<file path="src/rtl/gate_exhaustive_tester.sv">
// Exhaustive stimulus engine for an N_IN-input gate: sweeps every input vector, compares the
// gate output against a golden reduction, and reports mismatch count, first failing vector and pass.
module gate_exhaustive_tester #(
    parameter int N_IN        = 3,
    parameter int HOLD_CYCLES = 2,
    parameter int ERR_W       = 8
) (
    input  logic              clk,
    input  logic              rst_n,
    input  logic              start,
    input  logic [2:0]        mode,
    input  logic              dut_out,
    output logic [N_IN-1:0]   stim,
    output logic              expected,
    output logic              busy,
    output logic              done,
    output logic              pass,
    output logic [ERR_W-1:0]  err_cnt,
    output logic [N_IN-1:0]   first_err_vec,
    output logic              first_err_valid
);

    // state  | meaning
    // S_IDLE | waiting for the first start after reset
    // S_RUN  | sweeping vectors, one sample per HOLD_CYCLES
    // S_DONE | sweep finished, results held until the next start
    typedef enum logic [1:0] {
        S_IDLE = 2'd0,
        S_RUN  = 2'd1,
        S_DONE = 2'd2
    } state_t;

    localparam int HW = (HOLD_CYCLES > 1) ? $clog2(HOLD_CYCLES) : 1;
    localparam logic [HW-1:0]   HOLD_LAST = HW'(HOLD_CYCLES - 1);
    localparam logic [N_IN-1:0] STIM_LAST = {N_IN{1'b1}};
    localparam logic [ERR_W-1:0] ERR_MAX  = {ERR_W{1'b1}};
    localparam logic [2:0]      MODE_NAND = 3'd2;

    state_t            state_q, state_d;
    logic [N_IN-1:0]   stim_q, stim_d;
    logic [HW-1:0]     hold_q, hold_d;
    logic [2:0]        mode_q, mode_d;
    logic              busy_q, busy_d;
    logic              done_q, done_d;
    logic              pass_q, pass_d;
    logic [ERR_W-1:0]  err_q, err_d;
    logic [N_IN-1:0]   fev_q, fev_d;
    logic              fevv_q, fevv_d;
    logic              exp_bit;
    logic              red_and, red_or, red_xor;

    always_comb begin
        red_and = &stim_q;
        red_or  = |stim_q;
        red_xor = ^stim_q;
        case (mode_q)
            3'd0:    exp_bit = red_and;
            3'd1:    exp_bit = red_or;
            3'd3:    exp_bit = ~red_or;
            3'd4:    exp_bit = red_xor;
            3'd5:    exp_bit = ~red_xor;
            default: exp_bit = ~red_and;  // 2, 6 and 7 all behave as NAND
        endcase
    end

    always_comb begin
        state_d = state_q;
        stim_d  = stim_q;
        hold_d  = hold_q;
        mode_d  = mode_q;
        busy_d  = busy_q;
        done_d  = done_q;
        pass_d  = pass_q;
        err_d   = err_q;
        fev_d   = fev_q;
        fevv_d  = fevv_q;
        case (state_q)
            S_IDLE, S_DONE: begin
                if (start) begin
                    state_d = S_RUN;
                    mode_d  = mode;
                    stim_d  = '0;
                    hold_d  = '0;
                    busy_d  = 1'b1;
                    done_d  = 1'b0;
                    pass_d  = 1'b0;
                    err_d   = '0;
                    fev_d   = '0;
                    fevv_d  = 1'b0;
                end
            end
            S_RUN: begin
                if (hold_q == HOLD_LAST) begin
                    if (dut_out != exp_bit) begin
                        if (err_q != ERR_MAX) begin
                            err_d = err_q + 1'b1;
                        end
                        if (!fevv_q) begin
                            fevv_d = 1'b1;
                            fev_d  = stim_q;
                        end
                    end
                    if (stim_q == STIM_LAST) begin
                        state_d = S_DONE;
                        busy_d  = 1'b0;
                        done_d  = 1'b1;
                        // err_d already includes the last vector's result
                        pass_d  = (err_d == '0);
                    end else begin
                        stim_d = stim_q + 1'b1;
                        hold_d = '0;
                    end
                end else begin
                    hold_d = hold_q + 1'b1;
                end
            end
            default: begin
                state_d = S_IDLE;
            end
        endcase
    end

    always_ff @(posedge clk or negedge rst_n) begin
        if (!rst_n) begin
            state_q <= S_IDLE;
            stim_q  <= '0;
            hold_q  <= '0;
            mode_q  <= MODE_NAND;
            busy_q  <= 1'b0;
            done_q  <= 1'b0;
            pass_q  <= 1'b0;
            err_q   <= '0;
            fev_q   <= '0;
            fevv_q  <= 1'b0;
        end else begin
            state_q <= state_d;
            stim_q  <= stim_d;
            hold_q  <= hold_d;
            mode_q  <= mode_d;
            busy_q  <= busy_d;
            done_q  <= done_d;
            pass_q  <= pass_d;
            err_q   <= err_d;
            fev_q   <= fev_d;
            fevv_q  <= fevv_d;
        end
    end

    assign stim            = stim_q;
    assign expected        = exp_bit;
    assign busy            = busy_q;
    assign done            = done_q;
    assign pass            = pass_q;
    assign err_cnt         = err_q;
    assign first_err_vec   = fev_q;
    assign first_err_valid = fevv_q;

endmodule

</file>
<file path="config.mk">
export PLATFORM = ihp-sg13g2
export DESIGN_NAME = gate_exhaustive_tester
export DESIGN_NICKNAME = d
export VERILOG_FILES = /design/src/rtl/gate_exhaustive_tester.sv
export SDC_FILE = /design/constraint.sdc
export NUM_CORES = 1
export LEC_CHECK = 0
export BUFFER_PORTS_ARGS = -buffer_cell sg13g2_buf_2
export CAP_MARGIN = 20
export CORE_MARGIN = 20
export CORE_UTILIZATION = 60
export CTS_CLUSTER_DIAMETER = 120
export DETAILED_ROUTE_END_ITERATION = 8
export GPL_ROUTABILITY_DRIVEN = 1
export PLACE_DENSITY_LB_ADDON = 0.1
export SYNTH_ARGS = -nofsm -noshare
export SYNTH_HDL_FRONTEND = slang
export SYNTH_SLANG_ARGS = --single-unit
</file>
<file path="constraint.sdc">
create_clock -name clk -period 3 [get_ports clk]
set_input_delay 0.3 -clock clk [delete_from_list [all_inputs] [get_ports clk]]
set_output_delay 0.3 -clock clk [all_outputs]
set_load 0.1 [all_outputs]
</file>
==> results of run 1 <==
[synthesized netlist by cell type (all sizes together) (5+ instances only)]
library cell  count  area [um2]
nand4             7        76.2
nand2             7        50.8
nand3            12         109
buf               6         105
mux2              6         111
and2              6        54.4
o21ai            12         109
nor2b             5        45.4
inv               9        49.0
nand2b            6        54.4
dfrbpq           24        1180
a21oi            12         109
nor2             13        94.3
[kinds of logic (layout without fill, tap and decap cells)]
group | Yosys count | in the layout
buf+inv | 15 | 52
compound gates | 32 | 32
xor+xnor | 2 | 2
mux | 6 | 6
flops | 24 | 24
simple gates | 66 | 66
[worst reg2reg max path: stages (launching register included)]
cell and delay (ps):
dfrbpq_2 220, buf_1 140, nand3b_1 120, a21o_1 120, nand4_1 110, a221oi_1 320
xor2_1 370, nand4_1 180, a221oi_1 160
[flip-flops by register name, summed over array words and instances (netlist names)]
register and count:
hold_q 1, first_err_vec 3, stim 3, pass 1, busy 1, err_cnt 8, state_q 2, done 1
mode_q 3, first_err_valid 1
[power by group]
group	internal [mW]	switching, mW
Combinational	0.212	0.561
Clock	0.0445	0.0691
Sequential	0.588	0.0692
Total	0.845	0.699
[area by class of cell]
type	count	area, um2
multi-input combinational	106	1060
timing repair buffer	35	299
inverter	9	49.0
clock buffer	8	67.1
sequential	24	1180
fill	168	909
[worst min-delay path by stage]
stage | endpoint | slack (ps) | cells after the start
detailed placement | pass | 290 | 2
CTS | mode_q[1] | 230 | 2
floorplan | busy | 300 | 1
finish | mode_q[1] | 230 | 2
global route | mode_q[1] | 220 | 2
global placement | done | 290 | 2
[routing by layer]
| layer | vias to the layer above | part of all wire (%) |
|---|---|---|
| Metal5 | - | 0.17 |
| Metal4 | 2 | 2.3 |
| Metal2 | 549 | 55 |
| Metal3 | 25 | 42 |
| Metal1 | 603 | - |
==> key figures, run 1 <==
Floorplan
  • Io pins: 26
  • # rows: 15
  • Die Y: 103 um
  • Die width: 103 um
  • Starting Density: 67.1%
  • Core Region: 3570 um2
  • # Taps: 0
  • DIE AREA: 10600 um2

Synth
  • Cell count after synthesis: 145
  • Syn Area/Cell: 16.5 um2
  • Post-synth top flop: dfrbpq_1
  • Yosys warning total: 1
  • Seq/Total Area, Yosys: 49.1%
  • Fraction of the mapped netlist area in compound gates: 13.5%
  • Synth cell types: 28
  • Syn Nets: 152
  • Largest family of logic cells by synthesized area: simple AND/OR/NAND/NOR gates
  • Cell Area, Synth: 2390 um2
  • Simple-gate area share of the yosys netlist: 25.1%
  • Xor and xnor fraction of the mapped netlist area: 1.21%
  • Number of synthesized register bits: 24
  • Mux cell area share after synthesis: 4.62%

GRT
  • GR Util Metal3: 9.19%
  • Initial antenna violation count: 0
  • Largest net degree at the start of global routing: 9
  • Global routing's busiest layer: Metal2
  • Vias in the first global route: 1165
  • Total Routing Usage GR: 6.23%
  • Total gr overflow: 0
  • First-pass GRT wire length: 7.34 mm
  • GR Layer Usage Metal4: 0%
  • Metal2 usage: 16.7%

Setup path
  • CP startpoint: stim[2]
  • Setup CP Type: flop to flop
  • CP peak stage delay: 370 ps
  • Worst setup SP type: flop
  • Setup crit end: err_cnt[5]
  • WP buf/inv: 1
  • CP max FO: 8
  • Reg2reg path depth: 8
  • CP top delay family: compound AO/OA/AOI/OAI gates
  • Crit path DAT: 1950 ps
  • WP data required: 3070 ps
  • CP Cell Sequence: buf_1 -> nand3b_1 -> a21o_1 -> nand4_1 -> a221oi_1 -> xor2_1 -> nand4_1 -> a221oi_1
  • Reg-to-reg startpoint: stim[2]
  • Flop-to-flop setup slack: 1120 ps
  • CP max stage cell: xor2_1
  • Crit. End Element: flop
  • Worst path depth: 8
  • End of the worst register-to-register path: err_cnt[5]

Pwr
  • Leak: 68.8 nW
  • VDD IR-drop max: 5110 uV
  • Tot Pwr: 1.54 mW
  • Cell area power density: 581 nW/um2

Place
  • # placed instances: 174
  • Setup WS pre-CTS: 1200 ps
  • Post-DP HPWL: 3.38 mm
  • Placed cell area: 2590 um2
  • Port-buffer cells: 25
  • Final Wtd Congestion: 0.508

Cells and area
  • Antenna diode count: 0
  • Non-Filler Instances: 182
  • Area delta synth->final: 11.0%
  • Most common cell after layout, fill and taps aside: buf_2
  • Final Util: 74.5%
  • Final nets: 188
  • Fraction of layout cells with a size suffix above 1: 18.1%
  • Final Instance Area: 2660 um2
  • Most frequent cells in the layout: buf_2 (30), dfrbpq_1 (23), nor2_1 (13), buf_1 (13)

Timing
  • Final Hold Fails: 0
  • RSZ-0062 raised after global routing: no
  • Slew Limit Fails: 0
  • TNS Setup: 0 ps
  • Worst Tran Pin Value: 334 ps
  • Period utilization: 62.6%
  • Worst Skew: 5.73 ps
  • Tmin final: 1880 ps
  • WHS: 231 ps
  • Worst rel slew slack: 86.7%
  • FMAX: 533 MHz
  • Setup violators final: 0
  • Post-route worst setup slack: 1120 ps
  • Max-fanout violation count: 0

Min path
  • Worst min path class: input pin to flop
  • Worst hold start: mode[1]

Detailed routing
  • Wire length per cell: 25.2 um
  • Initial drt markers: 94
  • WL final: 4.58 mm
  • Detailed-route via count: 1179
  • Vias per inst: 6.48
  • Metal4 wire len: 107 um
  • Metal3 wire length: 1.94 mm
  • Drt pass-1 iters: 4
  • DRC violations left: 0
  • Antenna Violating Nets Remaining: 0
  • Metal2 WL: 2.53 mm

CTS
  • CTS H-tree depth: 2
  • CTS buffer count: 5
  • Clock Latency Late Sink: 210 ps
  • CTS Hold Bufs: 0
  • TritonCTS clock tree: built
  • CTS max path bufs: 2
  • Resized cells post-CTS: 0
  • Post-CTS Setup Inserts: 0
  • Sink Count: 24
  • Clock transition at the registers of the reported paths: 70 ps
  • Clock Root Buffer: buf_2

Run
  • Max-cap violations: 0

Status
  • Status: finished, final reports clean
(Power assumes the default switching activity.)
==> inputs of run 2 (changes only) <==
--- a/config.mk
+++ b/config.mk
@@ -8,7 +8,7 @@
 export BUFFER_PORTS_ARGS = -buffer_cell sg13g2_buf_2
 export CAP_MARGIN = 20
 export CORE_MARGIN = 20
-export CORE_UTILIZATION = 60
+export CORE_UTILIZATION = 50
 export CTS_CLUSTER_DIAMETER = 120
 export DETAILED_ROUTE_END_ITERATION = 8
 export GPL_ROUTABILITY_DRIVEN = 1
==> constraint.sdc (replaced) <==
create_clock -name clk -period 1.5 [get_ports clk]
set_input_delay 0.15 -clock clk [delete_from_list [all_inputs] [get_ports clk]]
set_output_delay 0.15 -clock clk [all_outputs]
set_load 0.1 [all_outputs]
==> run 2 against run 1 <==
Against the previous run:
- routed wire length rose by 2.6%
- combinational power rose to 2.7 times the previous value
- total power rose by 130%
- setup slack got worse by 1100 ps
- critical endpoint is now expected
- largest cell class unchanged
- largest power group unchanged
- highest routed layer is now Metal4
==> key figures, run 2 (synthesis results as in run 1) <==
Status
  • Status: finished, final reports clean

Cells and area
  • Final nets: 204
  • Final-layout fill cell count: 237
  • Most frequent cells in the layout: buf_2 (31), buf_1 (21), dfrbpq_1 (20)
  • Fraction of layout cells with a size suffix above 1: 24.4%
  • Max reg flops: 8
  • Final Util: 66.2%
  • Register area: 1180 um2
  • Area taken by multi-input logic gates: 1090 um2
  • Most common cell after layout, fill and taps aside: buf_2
  • Antenna diode count: 0
  • Area delta synth->final: 22.1%

Run
  • Max-cap violations: 0

Pwr
  • Switch share: 41.6%
  • Cell area power density: 1240 nW/um2
  • VDD IR-drop max: 9900 uV
  • Leak: 107 nW
  • Clock Power Share: 6.1%
  • Sw Pwr: 1.51 mW
  • Tot Pwr: 3.62 mW
  • Seq pwr share: 37.3%
  • Pint: 2.11 mW
  • Comb power frac: 56.6%

Setup path
  • CP max FO: 6
  • Reg-to-reg startpoint: stim[2]
  • Setup CP Type: flop to primary output
  • CP top delay family: buffers and inverters
  • Crit path DAT: 1330 ps
  • Crit. End Element: primary output
  • Crit path top cell by count: buf_8
  • WP data required: 1350 ps
  • Reg2reg path depth: 10
  • CP max stage cell: dfrbpq_2
  • CP Cell Sequence: nand3b_1 -> a21o_1 -> nand4_1 -> a221oi_1 -> buf_2 -> buf_1 -> buf_8 -> buf_8 -> buf_16
  • CP peak stage delay: 240 ps
  • Worst path depth: 9
  • WP buf/inv: 5
  • Worst setup SP type: flop
  • CP startpoint: stim[2]

CTS
  • Clock Latency Late Sink: 200 ps
  • Sink Count: 24
  • CTS buffer count: 5
  • CTS H-tree depth: 2
  • TritonCTS clock tree: built
  • CTS Hold Bufs: 0
  • Clock transition at the registers of the reported paths: 70 ps
  • CTS max path bufs: 2
  • Clock Root Buffer: buf_2

Floorplan
  • Die Y: 109 um
  • # Taps: 0
  • Starting Density: 54.3%
  • Core Region: 4410 um2
  • # rows: 17
  • Die width: 109 um
  • Io pins: 26
  • DIE AREA: 11900 um2

Timing
  • Max-fanout violation count: 0
  • Worst Tran Pin Value: 426 ps
  • Worst rel slew slack: 83.0%
  • FMAX: 676 MHz
  • Slew Limit Fails: 0
  • TNS Setup: 0 ps
  • Period utilization: 98.6%
  • Worst Skew: 8.13 ps
  • RSZ-0062 raised after global routing: yes
  • Setup violators final: 0
  • Final Hold Fails: 0
  • Post-route worst setup slack: 21.0 ps
  • Tmin final: 1480 ps
  • WHS: 86.1 ps

GRT
  • Total Routing Usage GR: 5.50%
  • Initial antenna violation count: 0
  • Total gr overflow: 0
  • First-pass GRT wire length: 7.44 mm
  • Vias in the first global route: 1239
  • Largest net degree at the start of global routing: 9

Min path
  • Worst min path class: input pin to flop
  • Worst hold start: mode[1]
  • Hold Path Depth: 2

Detailed routing
  • WL final: 4.70 mm
  • Antenna Violating Nets Remaining: 0
  • Metal2 WL: 2.52 mm
  • Vias per inst: 6.25
  • Initial drt markers: 65
  • Drt pass-1 iters: 4
  • DRC violations left: 0
  • Detailed-route via count: 1232
  • Wire length per cell: 23.8 um
  • Metal3 wire length: 2.07 mm
  • Metal4 wire len: 111 um

Place
  • Setup WS pre-CTS: -127 ps
  • Post-DP HPWL: 3.42 mm
  • Final Wtd Congestion: 0.511
  • Port-buffer cells: 25
run 2: repair_timing:
item / 4_1_cts / 5_1_grt
setup buffers: 5 / 5
cloned: 0 / 0
pin swaps: 2 / 5
gates resized for setup: 2 / 13
setup endpoints to repair: 13 / 12
run 2: worst paths after layout:
check | to | slack [ps]
min | mode_q[1] | 90
max in group asynchronous | mode_q[1] | 1010
min reg2reg | pass | 310
max | expected | 20
min in group asynchronous | err_cnt[3] | 180
max reg2reg | err_cnt[2] | 30
run 2: cell type report:
cell class / count / share of cell area (%)
flip-flops and latches: 24 / 40.5
multi-input cells: 106 / 37.4
repair buffers: 51 / 18.4
clock buffers: 7 / 2.05
inverters: 9 / 1.68
run 2: per-stage QoR:
stage | area (um2) | std cells
finish | 2920 | 197
CTS | 2790 | 192
detailed placement | 2670 | 180
floorplan | 2400 | 145
global route | 2920 | 197
global placement | 2670 | 180
run 2: metal layers:
| layer | vias up | track usage, % | share of wire [%] |
|---|---|---|---|
| Metal2 | 556 | 14.0 | 54 |
| Metal5 | - | 0 | 0 |
| Metal1 | 637 | - | - |
| Metal3 | 39 | 8.63 | 44 |
| Metal4 | 0 | 0 | 2.4 |
run 2: power groups by stage:
stage | Sequential [mW] | Clock, mW | Combinational, mW
6_report | 1.35 | 0.221 | 2.05
5_1_grt | 1.38 | 0.246 | 2.17
4_1_cts | 1.35 | 0.224 | 1.81
3_5_place_dp | 1.37 | 0 | 1.68
3_3_place_gp | 1.35 | 0 | 1.67
2_1_floorplan | 1.85 | 0 | 0.778
